<file path="src/rtl/hazard_scoreboard_unit_if.sv">
// Pipeline-side bundle for hazard_scoreboard_unit. Optional statistics signals
// appear only when HAZARD_STATS_EN is defined.
interface hazard_scoreboard_unit_if #(
    parameter int NB_REG_ADDRESS = 5
`ifdef HAZARD_STATS_EN
    , parameter int NB_STATS = 32
`endif
);
    logic [NB_REG_ADDRESS-1:0] i_rs_if_id;
    logic [NB_REG_ADDRESS-1:0] i_rt_if_id;
    logic                      i_rs_used;
    logic                      i_rt_used;
    logic [NB_REG_ADDRESS-1:0] i_rt_id_ex;
    logic                      i_mem_read_id_ex;
    logic                      i_jump_branch;
    logic                      i_branch;
    logic                      o_risk_detected;
    logic                      o_no_risk_detected;
    logic                      o_if_flush;
    logic                      o_flush_busy;
`ifdef HAZARD_STATS_EN
    logic                      i_stats_clear;
    logic [NB_STATS-1:0]       o_stall_count;
    logic [NB_STATS-1:0]       o_flush_count;
`endif

    modport master (
        output i_rs_if_id, i_rt_if_id, i_rs_used, i_rt_used,
               i_rt_id_ex, i_mem_read_id_ex, i_jump_branch, i_branch,
        input  o_risk_detected, o_no_risk_detected, o_if_flush, o_flush_busy
`ifdef HAZARD_STATS_EN
        , output i_stats_clear
        , input  o_stall_count, o_flush_count
`endif
    );

    modport slave (
        input  i_rs_if_id, i_rt_if_id, i_rs_used, i_rt_used,
               i_rt_id_ex, i_mem_read_id_ex, i_jump_branch, i_branch,
        output o_risk_detected, o_no_risk_detected, o_if_flush, o_flush_busy
`ifdef HAZARD_STATS_EN
        , input  i_stats_clear
        , output o_stall_count, o_flush_count
`endif
    );
endinterface

</file>
<file path="src/rtl/hazard_scoreboard_unit.sv">
// Load-use hazard scoreboard plus multi-cycle wrong-path flush sequencer for the
// 5-stage MIPS ID stage. Define HAZARD_STATS_EN to add stall/flush counters.
module hazard_scoreboard_unit #(
    parameter int NB_REG_ADDRESS = 5,
    parameter int LOAD_LATENCY   = 1,
    parameter int FLUSH_CYCLES   = 1
`ifdef HAZARD_STATS_EN
    , parameter int NB_STATS     = 32
`endif
) (
    input  logic                   i_clock,
    input  logic                   i_reset_n,
    hazard_scoreboard_unit_if.slave bus
);

    localparam int         NB_ENTRIES = 2 ** NB_REG_ADDRESS;
    localparam logic [3:0] LOAD_INIT  = 4'(LOAD_LATENCY - 1);
    localparam logic [2:0] FLUSH_INIT = 3'(FLUSH_CYCLES - 1);

    typedef enum logic {
        IDLE  = 1'b0,
        FLUSH = 1'b1
    } state_t;

    logic [3:0] r_entry [NB_ENTRIES];
    state_t     r_state;
    state_t     w_state_next;
    logic [2:0] r_cnt;
    logic [2:0] w_cnt_next;
    logic       w_load;
    logic       w_immediate;
    logic       w_pending;
    logic       w_hazard;
    logic       w_take;
    logic       w_if_flush;

    assign w_load      = bus.i_mem_read_id_ex && (bus.i_rt_id_ex != '0);
    assign w_immediate = w_load &&
                         ((bus.i_rs_used && (bus.i_rt_id_ex == bus.i_rs_if_id)) ||
                          (bus.i_rt_used && (bus.i_rt_id_ex == bus.i_rt_if_id)));
    assign w_pending   = (bus.i_rs_used && (r_entry[bus.i_rs_if_id] != '0)) ||
                         (bus.i_rt_used && (r_entry[bus.i_rt_if_id] != '0));
    assign w_hazard    = (r_state == IDLE) && (w_immediate || w_pending);
    assign w_take      = (bus.i_jump_branch || bus.i_branch) && !w_hazard;

    // NOTE: the scoreboard array is reset explicitly; a stale count left over
    // from before reset would stall an unrelated instruction afterwards.
    always_ff @(posedge i_clock or negedge i_reset_n) begin
        if (!i_reset_n) begin
            for (int i = 0; i < NB_ENTRIES; i++) r_entry[i] <= '0;
        end else begin
            for (int i = 0; i < NB_ENTRIES; i++) begin
                if (w_load && (bus.i_rt_id_ex == NB_REG_ADDRESS'(i)))
                    r_entry[i] <= LOAD_INIT;
                else if (r_entry[i] != '0)
                    r_entry[i] <= r_entry[i] - 1'b1;
            end
        end
    end

    always_ff @(posedge i_clock or negedge i_reset_n) begin
        if (!i_reset_n) begin
            r_state <= IDLE;
            r_cnt   <= '0;
        end else begin
            r_state <= w_state_next;
            r_cnt   <= w_cnt_next;
        end
    end

    // NOTE: every output of this block is defaulted first so no path leaves a
    // signal unassigned and infers a latch.
    always_comb begin
        w_state_next = r_state;
        w_cnt_next   = r_cnt;
        w_if_flush   = 1'b0;
        case (r_state)
            IDLE: begin
                if (w_take) begin
                    w_if_flush = 1'b1;
                    if (FLUSH_CYCLES > 1) begin
                        w_state_next = FLUSH;
                        w_cnt_next   = FLUSH_INIT;
                    end
                end
            end
            FLUSH: begin
                // Requests seen here come from wrong-path fetches and are dropped.
                w_if_flush = 1'b1;
                if (r_cnt <= 3'd1) begin
                    w_state_next = IDLE;
                    w_cnt_next   = '0;
                end else begin
                    w_cnt_next   = r_cnt - 1'b1;
                end
            end
            default: begin
                w_state_next = IDLE;
                w_cnt_next   = '0;
            end
        endcase
    end

    assign bus.o_risk_detected    = w_hazard;
    assign bus.o_no_risk_detected = !w_hazard;
    assign bus.o_if_flush         = w_if_flush;
    assign bus.o_flush_busy       = (r_state == FLUSH);

`ifdef HAZARD_STATS_EN
    logic [NB_STATS-1:0] r_stall_count;
    logic [NB_STATS-1:0] r_flush_count;

    always_ff @(posedge i_clock or negedge i_reset_n) begin
        if (!i_reset_n) begin
            r_stall_count <= '0;
            r_flush_count <= '0;
        end else if (bus.i_stats_clear) begin
            r_stall_count <= '0;
            r_flush_count <= '0;
        end else begin
            if (w_hazard && !(&r_stall_count))
                r_stall_count <= r_stall_count + 1'b1;
            if (w_if_flush && !(&r_flush_count))
                r_flush_count <= r_flush_count + 1'b1;
        end
    end

    assign bus.o_stall_count = r_stall_count;
    assign bus.o_flush_count = r_flush_count;
`endif

endmodule

</file>
<file path="src/flat_wrapper.sv">
// flat-port wrapper written by rule: the top's interface ports become plain ports
module hazard_scoreboard_unit_flat 
#(
    parameter int NB_REG_ADDRESS = 5,
    parameter int LOAD_LATENCY   = 1,
    parameter int FLUSH_CYCLES   = 1

)
  (i_clock, i_reset_n, bus_i_rs_if_id, bus_i_rt_if_id, bus_i_rs_used, bus_i_rt_used, bus_i_rt_id_ex, bus_i_mem_read_id_ex, bus_i_jump_branch, bus_i_branch, bus_o_risk_detected, bus_o_no_risk_detected, bus_o_if_flush, bus_o_flush_busy);
  hazard_scoreboard_unit_if #(.NB_REG_ADDRESS(NB_REG_ADDRESS)) bus_i ();
  input  logic i_clock;
  input  logic i_reset_n;
  input wire logic [$bits(bus_i.i_rs_if_id)-1:0] bus_i_rs_if_id;
  input wire logic [$bits(bus_i.i_rt_if_id)-1:0] bus_i_rt_if_id;
  input wire logic [$bits(bus_i.i_rs_used)-1:0] bus_i_rs_used;
  input wire logic [$bits(bus_i.i_rt_used)-1:0] bus_i_rt_used;
  input wire logic [$bits(bus_i.i_rt_id_ex)-1:0] bus_i_rt_id_ex;
  input wire logic [$bits(bus_i.i_mem_read_id_ex)-1:0] bus_i_mem_read_id_ex;
  input wire logic [$bits(bus_i.i_jump_branch)-1:0] bus_i_jump_branch;
  input wire logic [$bits(bus_i.i_branch)-1:0] bus_i_branch;
  output wire logic [$bits(bus_i.o_risk_detected)-1:0] bus_o_risk_detected;
  output wire logic [$bits(bus_i.o_no_risk_detected)-1:0] bus_o_no_risk_detected;
  output wire logic [$bits(bus_i.o_if_flush)-1:0] bus_o_if_flush;
  output wire logic [$bits(bus_i.o_flush_busy)-1:0] bus_o_flush_busy;
  assign bus_i.i_rs_if_id = bus_i_rs_if_id;
  assign bus_i.i_rt_if_id = bus_i_rt_if_id;
  assign bus_i.i_rs_used = bus_i_rs_used;
  assign bus_i.i_rt_used = bus_i_rt_used;
  assign bus_i.i_rt_id_ex = bus_i_rt_id_ex;
  assign bus_i.i_mem_read_id_ex = bus_i_mem_read_id_ex;
  assign bus_i.i_jump_branch = bus_i_jump_branch;
  assign bus_i.i_branch = bus_i_branch;
  assign bus_o_risk_detected = bus_i.o_risk_detected;
  assign bus_o_no_risk_detected = bus_i.o_no_risk_detected;
  assign bus_o_if_flush = bus_i.o_if_flush;
  assign bus_o_flush_busy = bus_i.o_flush_busy;
  hazard_scoreboard_unit #(.NB_REG_ADDRESS(NB_REG_ADDRESS), .LOAD_LATENCY(LOAD_LATENCY), .FLUSH_CYCLES(FLUSH_CYCLES)) u_core (.i_clock(i_clock), .i_reset_n(i_reset_n), .bus(bus_i));
endmodule
</file>
<file path="config.mk">
export PLATFORM = ihp-sg13g2
export DESIGN_NAME = hazard_scoreboard_unit_flat
export DESIGN_NICKNAME = d
export VERILOG_FILES = /design/src/rtl/hazard_scoreboard_unit_if.sv /design/src/rtl/hazard_scoreboard_unit.sv /design/src/flat_wrapper.sv
export SDC_FILE = /design/constraint.sdc
export NUM_CORES = 1
export LEC_CHECK = 0
export ABC_AREA = 1
export BUFFER_PORTS_ARGS = -buffer_cell sg13g2_buf_1
export CAP_MARGIN = 20
export CORE_MARGIN = 22
export CORE_UTILIZATION = 60
export CTS_BUF_LIST = sg13g2_buf_2 sg13g2_buf_4 sg13g2_buf_8
export CTS_CLUSTER_DIAMETER = 80
export CTS_CLUSTER_SIZE = 5
export DETAILED_ROUTE_END_ITERATION = 8
export PLACE_DENSITY = 0.77
export SKIP_LAST_GASP = 1
export SYNTH_ARGS = -nofsm -noshare
export SYNTH_HDL_FRONTEND = slang
export SYNTH_SLANG_ARGS = --single-unit
</file>
<file path="constraint.sdc">
create_clock -name i_clock -period 1.8 [get_ports i_clock]
set_input_delay 0.45 -clock i_clock [delete_from_list [all_inputs] [get_ports i_clock]]
set_output_delay 0.45 -clock i_clock [all_outputs]
set_load 0.005 [all_outputs]
</file>
==> out/qor.csv, run 1 <==
metric,value,unit
outcome,"complete, but fails checks",
violations,"fanout limit, setup timing",
ios,26,
taps,0,
layout_common_cells,"175 x buf_1, 134 x nand2_1, 120 x dfrbpq_1",
rsz0062_at_grt,true,
rows,37,
viasPerCell,6.22,
clock_sinks,132,
die_area,35300,um^2
cts_max_level,5,
synth_top_area_share,52.1,%
slowest_stage,dfrbpq_1,
cp-start-kind,flip-flop,
fmaxAchievable,500,MHz
path_buf_inv,2,
cts_root_buffer,buf_8,
layout_commonest_cell,buf_1,
arrival,1.55,ns
nNetsFinal,1095,
drcViolationCount,0,
finish.utilization,75.9,%
hold_path_class,reg -> reg,
maxCapViolations,0,
start_util,61.9,%
period_needed,2.00,ns
netlist_area,12400,um^2
syn_avg_cell_area,14.9,um^2
crit_family,simple AND/OR/NAND/NOR gates,
insertion_delay,0.30,ns
ys_types,28,
syn_inst,831,
drt_iter0_drc,587,
vdd_drop_max,18.0,mV
fin_ws,-0.201,ns
grt_first_pass_wirelength,40.9,mm
grt_overflow_total,0,
coreArea,20100,um^2
antenna_left,0,
ys_ff_latch,132,
gp_congestion,0.550,
port_buffers,25,
grt_pass1_vias,6445,
finalHoldViolCount,0,
clock-skew-final,0.00720,ns
clockBufferDepth,3,
drv_slew,0,
worst_pin_slew,0.332,ns
end_kind,output pin,
antenna_found_initial,0,
cts_buffers,49,
dp.cells,925,
power_leakage,408,nW
routed_wl,26.8,mm
synth_top_area_cell,dfrbpq_1,
firstDrtPassIters,5,
area_delta_synth_final,22.7,%
place_area,13100,um^2
final_cell_area,15200,um^2
via_count,6683,
crit_chain,"nor2_2, nand3b_1, buf_4, nand2_1, nand2_1, nand2_1, nor2b_1, a21oi_1, nand2_2, nand3_1, nand3_1, a21oi_1, buf_2",
critPathMaxFanout,3,
relSlewSlack,86.8,%
required,1.35,ns
dieWidth,188,um
critPathMostFrequentCell,nand2_1,
grt_max_degree,17,
synth_area_leaders,"dfrbpq_1 52%, nand2_1 8.9%, nor2_1 6.3%, nor3_1 5.9%, inv_1 4.3%",
fillCellCount,846,
fin_crit_sh,111,%
seq_area_frac_synth,52.1,%
multi_input_area,5320,um^2
grt_usage,9.83,%
die-height,188,um
ys_warn_count,1,
drv_fanout,1,
path_clk_slew,0.02,ns
crit_type,reg -> out,
p_per_area,800,nW/um^2
total_power,12.2,mW
finalNonFillerCells,1075,
avgRoutedWirePerCell,24.9,um
place_hpwl,18.4,mm
setup_viol,4,
seqCellArea,6490,um^2
n_antenna_cell,0,
cts_tree,built,
syn-num-nets,853,
drive_above_1_share,18.8,%
critPathMaxStageDelay,0.20,ns
-- sequential cells by signal (all words and copies together) (netlist names) --
signal / flops
u_core.r_entry: 128
u_core.r_cnt: 3
u_core.bus.o_flush_busy: 1
-- final timing paths --
path                       slack [ns]                               to  cells after the start                       startpoint
setup reg to reg                -0.12  u_core.r_entry[105]$_DFFE_PN0P_                     23  u_core.r_entry[104]$_DFFE_PN0P_
min in group asynchronous        0.55      u_core.r_cnt[2]$_DFFE_PN0P_                      1                        i_reset_n
hold reg to reg                  0.27  u_core.r_entry[127]$_DFFE_PN0P_                      2  u_core.r_entry[127]$_DFFE_PN0P_
setup / recovery                -0.20                   bus_o_if_flush                     13    u_core.r_entry[0]$_DFFE_PN0P_
max in group asynchronous        0.75   u_core.r_entry[36]$_DFFE_PN0P_                      3                        i_reset_n
hold / removal                   0.27  u_core.r_entry[127]$_DFFE_PN0P_                      2  u_core.r_entry[127]$_DFFE_PN0P_
-- metal layers --
metal / GRT usage [%] / vias up / wire length, um
Metal5: 0.0196 / - / 22
Metal3: 14.4 / 328 / 10800
Metal2: 25.5 / 3060 / 13900
Metal1: - / 3292 / -
Metal4: 0.829 / 3 / 2090
-- area by class of cell --
class,count,share of cell area [%]
Clock buffer,49,7.58
Multi-Input combinational cell,574,34.9
Timing Repair Buffer,205,10.6
Inverter,111,4.25
Clock inverter,4,0.143
Sequential cell,132,42.6
-- tightest hold or removal path, cell delays in order, from the launching register on --
cell      delay, ns
dfrbpq_1       0.16
inv_1          0.04
a21oi_1        0.03
-- stage by stage --
stage / setup TNS [ns] / setup slack (ns) / hold slack [ns]
after floorplan: 0 / 0.0921 / 0.249
after global placement: -0.494 / -0.170 / 0.258
after detailed placement: -0.617 / -0.217 / 0.262
after CTS: -0.981 / -0.194 / 0.269
after global routing: -1.27 / -0.356 / 0.277
final: -0.661 / -0.201 / 0.269
-- repair_timing --
| action | CTS | global route |
|---|---|---|
| hold buffers | 0 | 0 |
| setup buffers | 71 | 40 |
| pin swaps | 24 | 41 |
| setup endpoints to repair | 3 | 7 |
| gates resized for setup | 23 | 48 |
-- synthesized netlist by cell type (all sizes together) --
master and instances:
nand2 164, nor2 134, dfrbpq 132, inv 111, nor3 98, a21oi 58
nand3 32, xnor2 24, o21ai 21, buf 14, a221oi 9, nand2b 8
nor2b 8, a22oi 5, and3 3, nand4 3, xor2 3, and2 2
nand3b 2
-- cells by family (layout without fill, tap and decap cells) --
family / Yosys count / in the layout / share of synthesized area, %
simple gates: 454 / 454 / 31.1
flops: 132 / 132 / 52.1
buf+inv: 125 / 369 / 6.41
compound gates: 93 / 93 / 7.26
xor+xnor: 27 / 27 / 3.16
-- power by group --
group | switching [mW] | internal, mW
sequential | 0.535 | 5.42
combinational | 1.84 | 1.43
clock | 0.975 | 1.99
total | 3.35 | 8.85
Power figures use the tool's default switching activity.
==> inputs of run 2 (changes only) <==
- ABC_AREA: 1 -> unset
==> run 2 against run 1 <==
The run still ends with fanout limit, setup timing unresolved. Global-route usage fell by 0.56 points. Total power shrank 28%. Via count down 4.9%. Largest power group unchanged. Critical path type unchanged. Critical endpoint unchanged. Highest routed layer unchanged.
==> out/qor.csv, run 2 <==
metric,value,unit,change
outcome,"complete, but fails checks",,
violations,"fanout limit, setup timing",,
holdPathStages,1,,-1
path_clk_slew,0.02,ns,about the same
cts_max_level,5,,unchanged
setup_viol,3,,-1
antenna_left,0,,unchanged
place_area,13700,um^2,+4.5%
netlist_area,12400,um^2,-0.20%
crit_type,reg -> out,,
post-synth-top-count-cell,dfrbpq_1,,
start_util,61.8,%,-0.13 points
drv_slew,0,,unchanged
finalHoldViolCount,0,,unchanged
antenna_found_initial,0,,unchanged
synth_top_cells_by_count,"132 x dfrbpq_1, 106 x nor3_1, 78 x nor2_1",,
ys_warn_count,1,,unchanged
ys_ff_latch,132,,unchanged
vdd_drop_max,6.72,mV,-63%
grt_usage,9.27,%,-0.56 points
largest_reg_flops,128,,unchanged
power_leakage,421,nW,+3.2%
hold-path-endpoint,u_core.r_entry[123]$_DFFE_PN0P_,,
taps,0,,unchanged
insertion_delay,0.30,ns,about the same
period_needed,2.25,ns,+0.245 ns
grt_pass1_vias,6167,,-4.3%
synthFlopType,dfrbpq_1,,
reg2reg_depth,5,,-78%
p_per_area,588,nW/um^2,-27%
clock-skew-final,0.00533,ns,-0.00187 ns
synth_top_area_share,52.2,%,+0.11 points
nNetsFinal,981,,-10%
worst_pin_slew,0.335,ns,+0.00370 ns
avgRoutedWirePerCell,25.2,um,+1.2%
seq_area_frac_synth,52.2,%,+0.11 points
rsz0062_at_grt,true,,
fmaxAchievable,445,MHz,-11%
hp-start,u_core.r_entry[123]$_DFFE_PN0P_,,
syn_avg_cell_area,17.4,um^2,+16%
layout_common_cells,"186 x buf_1, 129 x dfrbpq_1, 103 x nor3_1",,
final_cell_area,15000,um^2,-1.7%
synth_top_area_cell,dfrbpq_1,,
place_hpwl,18.2,mm,-0.74%
dieWidth,188,um,about the same
drt_iter0_drc,408,,-30%
relSlewSlack,86.6,%,-0.15 points
layout_commonest_cell,buf_1,,
syn-num-nets,736,,-14%
clockBufferDepth,3,,unchanged
cts_buffers,49,,unchanged
n_antenna_cell,0,,unchanged
area_delta_synth_final,20.8,%,
holdWs,0.283,ns,+0.0142 ns
synth_area_leaders,"dfrbpq_1 52%, nor3_1 7.8%, nor2_1 4.6%, a21oi_1 4.5%, o21ai_1 4.1%",,
rows,37,,unchanged
coreArea,20100,um^2,unchanged
reg2reg_from,u_core.r_entry[18]$_DFFE_PN0P_,,
cts_tree,built,,
fin_crit_sh,125,%,+14 points
required,1.35,ns,about the same
routed_wl,24.2,mm,-9.5%
arrival,1.80,ns,+0.25 ns
reg2reg_to,u_core.r_entry[17]$_DFFE_PN0P_,,
firstDrtPassIters,4,,-1
viasPerCell,6.61,,+6.4%
grt_max_degree,17,,unchanged
maxCapViolations,0,,unchanged
port_buffers,25,,unchanged
drv_fanout,1,,unchanged
cp-start-kind,flip-flop,,
ys_types,36,,+29%
end_kind,output pin,,
top_register,u_core.r_entry,,
drcViolationCount,0,,unchanged
gp_congestion,0.514,,-6.5%
die_area,35200,um^2,-0.15%
grt_first_pass_wirelength,39.0,mm,-4.7%
via_count,6356,,-4.9%
hold_path_class,reg -> reg,,
fin_ws,-0.446,ns,-0.245 ns
die-height,188,um,about the same
ios,26,,unchanged
syn_inst,714,,-14%
clock_sinks,132,,unchanged
drive_above_1_share,11.3,%,-7.4 points
grt_overflow_total,0,,unchanged
r2r_slack,0.91,ns,+1.03 ns
critPathMaxFanout,3,,unchanged
cts_root_buffer,buf_8,,
-- run 2: worst max-delay path, stage by stage (launching register included) --
cell and delay (ns):
dfrbpq_1 0.19, nor4_2 0.21, mux4_1 0.23, mux2_1 0.12, nand3b_1 0.09, and3_1 0.09
a221oi_1 0.24, buf_2 0.15, a21o_1 0.10, buf_2 0.08
-- run 2: report_power, final --
part           switching [mW]  total [mW]  internal (mW)
sequential              0.167        4.63           4.47
clock                   0.948        2.94           1.99
combinational           0.666        1.23          0.559
-- run 2: layer usage --
metal	wire, um	global-route usage [%]
Metal4	1330	0.327
Metal2	12900	24.5
Metal5	51	0
Metal3	9940	13.6
-- run 2: final cells by class --
cell class	instances	area [um^2]
Timing Repair Buffer	217	1680
Clock inverter	4	21.8
Clock buffer	49	1160
Multi-Input combinational cell	529	5480
Fill cell	847	5100
Inverter	30	165
Sequential cell	132	6470
-- run 2: worst max-delay path by stage --
stage / start / end / slack [ns] / cells past startpoint
finish: u_core.r_entry[64]$_DFFE_PN0P_ / bus_o_if_flush / -0.45 / 9
global route: u_core.r_entry[120]$_DFFE_PN0P_ / bus_o_if_flush / -0.55 / 9
CTS: u_core.r_entry[99]$_DFFE_PN0P_ / bus_o_if_flush / -0.49 / 9
detailed placement: bus_i_rt_if_id[0] / bus_o_if_flush / -0.42 / 11
global placement: bus_i_rt_if_id[0] / bus_o_if_flush / -0.39 / 11
floorplan: bus_i_rs_if_id[2] / bus_o_if_flush / 0.002 / 7
-- run 2: timing repair --
action | 4_1_cts | 5_1_grt
gates cloned | 0 | 0
endpoints found under the hold margin | 0 | 0
setup buffers | 3 | 2
hold buffers | 0 | 0
endpoints found under the setup margin | 3 | 3
resized for setup | 6 | 9
pin swaps | 6 | 6
-- run 2: logic make-up (layout without fill, tap and decap cells) --
| kind of cell | after synthesis | in the layout | synth area share (%) |
|---|---|---|---|
| AOI/OAI and AO/OA | 128 | 128 | 9.70 |
| muxes | 16 | 16 | 3.81 |
| buffers and inverters | 53 | 300 | 4.24 |
| and+or+nand+nor | 372 | 372 | 28.6 |
| xor gates and xnor gates | 13 | 13 | 1.52 |
| DFF | 132 | 132 | 52.2 |
-- run 2: stage by stage --
stage                     utilization, %  cells  setup TNS [ns]  setup slack [ns]  total power, mW
final                               74.6    961           -1.24            -0.446             8.80
after detailed placement            68.1    903           -1.15            -0.416             5.83
after global placement              68.1    903           -1.06            -0.386             5.73
after global routing                74.6    961           -1.55            -0.546             9.10
after floorplan                        -    714               0           0.00223             5.40
after CTS                           74.2    959           -1.36            -0.487             8.80
==> inputs of run 3 (changes only) <==
- MAX_ROUTING_LAYER: unset -> Metal4
==> run 3 against run 2 <==
Hold slack worse by 0.0045 ns. Core utilization is 0.19 points lower. Sequential share of layout area is 0.086 points higher. Maximum frequency is 0.72% higher. First-iteration DRC count is 1.7% higher. The run still ends with fanout limit, setup timing unresolved. Global-route usage is 3.7 points higher.
==> out/qor.csv, run 3 (synthesized netlist as in run 2, its figures left out) <==
metric,value,unit,change
outcome,"complete, but fails checks",,
violations,"fanout limit, setup timing",,
critPathMaxFanout,3,,unchanged
viasPerCell,6.60,,-0.28%
rows,37,,unchanged
grt_max_degree,17,,unchanged
fmaxAchievable,448,MHz,+0.72%
layout_commonest_cell,buf_1,,
cts_buffers,49,,unchanged
path_clk_slew,0.02,ns,about the same
clockBufferDepth,3,,unchanged
vdd_drop_max,6.72,mV,about the same
p_clk_share,33.5,%,about the same
p_per_area,589,nW/um^2,+0.23%
crit_type,reg -> out,,
die-height,188,um,unchanged
start_util,61.8,%,unchanged
drt_iter0_drc,415,,+1.7%
hold_buffers,0,,unchanged
clock_sinks,132,,unchanged
combinationalPowerShare,13.9,%,about the same
layout_common_cells,"185 x buf_1, 131 x dfrbpq_1, 104 x nor3_1",,
required,1.35,ns,about the same
p_int,7.02,mW,about the same
antenna_left,0,,unchanged
maxCapViolations,0,,unchanged
hold_path_class,reg -> reg,,
taps,0,,unchanged
grt_pass1_vias,6193,,+0.42%
gp_congestion,0.637,,+24%
port_buffers,25,,unchanged
clock-skew-final,0.0137,ns,+0.00833 ns
avgRoutedWirePerCell,25.2,um,-0.32%
drv_slew,0,,unchanged
insertion_delay,0.31,ns,about the same
tns,-1.19,ns,+0.0480 ns
fillCellCount,847,,unchanged
largest_reg_flops,128,,unchanged
drv_fanout,1,,unchanged
routed_wl,24.1,mm,-0.53%
dieWidth,188,um,unchanged
worst_pin_slew,0.338,ns,+0.00279 ns
nNetsFinal,979,,-0.20%
relSlewSlack,86.5,%,-0.11 points
end_kind,output pin,,
cts_max_level,5,,unchanged
cts_tree,built,,
area_delta_synth_final,20.5,%,
grt_overflow_total,0,,unchanged
p_switching,1.78,mW,about the same
finish.utilization,74.4,%,-0.19 points
antenna_found_initial,0,,unchanged
seqPwrFrac,52.6,%,about the same
n_antenna_cell,0,,unchanged
swShare,20.2,%,about the same
firstDrtPassIters,4,,unchanged
cts_root_buffer,buf_8,,
place_hpwl,18.2,mm,unchanged
rsz0062_at_grt,true,,
cp-start-kind,flip-flop,,
power_leakage,424,nW,+0.60%
arrival,1.78,ns,-0.02 ns
fin_ws,-0.430,ns,+0.0160 ns
period_needed,2.23,ns,-0.0160 ns
fin_crit_sh,124,%,-0.89 points
drcViolationCount,0,,unchanged
coreArea,20100,um^2,unchanged
top_register,u_core.r_entry,,
die_area,35200,um^2,unchanged
drive_above_1_share,10.8,%,-0.50 points
ios,26,,unchanged
finalHoldViolCount,0,,unchanged
grt_first_pass_wirelength,39.2,mm,+0.72%
grt_usage,12.9,%,+3.7 points
setup_viol,3,,unchanged
via_count,6325,,-0.49%
-- run 3: cell type report --
class | count | area (um^2) | area share, %
flip-flops and latches | 132 | 6470 | 43.3
multi-input cells | 529 | 5460 | 36.6
repair buffers | 215 | 1660 | 11.1
clock buffers | 49 | 1160 | 7.74
inverters | 30 | 165 | 1.11
clock inverters | 4 | 21.8 | 0.146
-- run 3: path summary, 6_finish.rpt --
check | end | cells after the start | slack, ns | startpoint
max in group asynchronous | u_core.r_entry[63]$_DFFE_PN0P_ | 3 | 0.79 | i_reset_n
setup reg to reg | u_core.r_entry[17]$_DFFE_PN0P_ | 5 | 0.91 | u_core.r_entry[18]$_DFFE_PN0P_
hold / removal | u_core.r_entry[11]$_DFFE_PN0P_ | 2 | 0.28 | u_core.r_entry[11]$_DFFE_PN0P_
min in group asynchronous | u_core.r_entry[112]$_DFFE_PN0P_ | 2 | 0.67 | i_reset_n
hold reg to reg | u_core.r_entry[11]$_DFFE_PN0P_ | 2 | 0.28 | u_core.r_entry[11]$_DFFE_PN0P_
setup / recovery | bus_o_if_flush | 9 | -0.43 | u_core.r_entry[64]$_DFFE_PN0P_
-- run 3: repair_timing --
action / 4_1_cts / 5_1_grt
setup buffers: 3 / 0
resized for setup: 6 / 5
setup endpoints to repair: 3 / 3
pin swaps: 6 / 7
-- run 3: worst max-delay path: stages, from the launching register on --
cell      delay [ns]
dfrbpq_1        0.19
nor4_2          0.21
mux4_1          0.23
mux2_1          0.12
nand3b_1        0.09
and3_1          0.09
a221oi_1        0.23
buf_2           0.15
a21o_1          0.10
buf_2           0.08
-- run 3: power groups by stage --
stage / sequential, mW / combinational, mW / clock [mW]
global route: 4.65 / 1.34 / 3.12
detailed placement: 4.65 / 1.18 / 0
floorplan: 4.68 / 0.727 / 0
CTS: 4.63 / 1.21 / 2.97
global placement: 4.63 / 1.10 / 0
finish: 4.63 / 1.22 / 2.95
-- run 3: metal layers --
layer	GRT usage (%)	up-vias	wire length, um
Metal1	-	3163	-
Metal4	0.327	0	1370
Metal3	13.5	240	9860
Metal5	-	-	0
Metal2	24.7	2922	12900
-- run 3: stage by stage --
| stage | instance area (um^2) | worst slack (ns) | hold slack [ns] | power, mW | instances |
|---|---|---|---|---|---|
| final | 14900 | -0.430 | 0.278 | 8.80 | 959 |
| after global routing | 14900 | -0.593 | 0.295 | 9.11 | 959 |
| after CTS | 14900 | -0.487 | 0.278 | 8.80 | 959 |
| after detailed placement | 13700 | -0.416 | 0.272 | 5.83 | 903 |
| after global placement | 13700 | -0.386 | 0.267 | 5.73 | 903 |
| after floorplan | 12400 | 0.00223 | 0.250 | 5.40 | 714 |
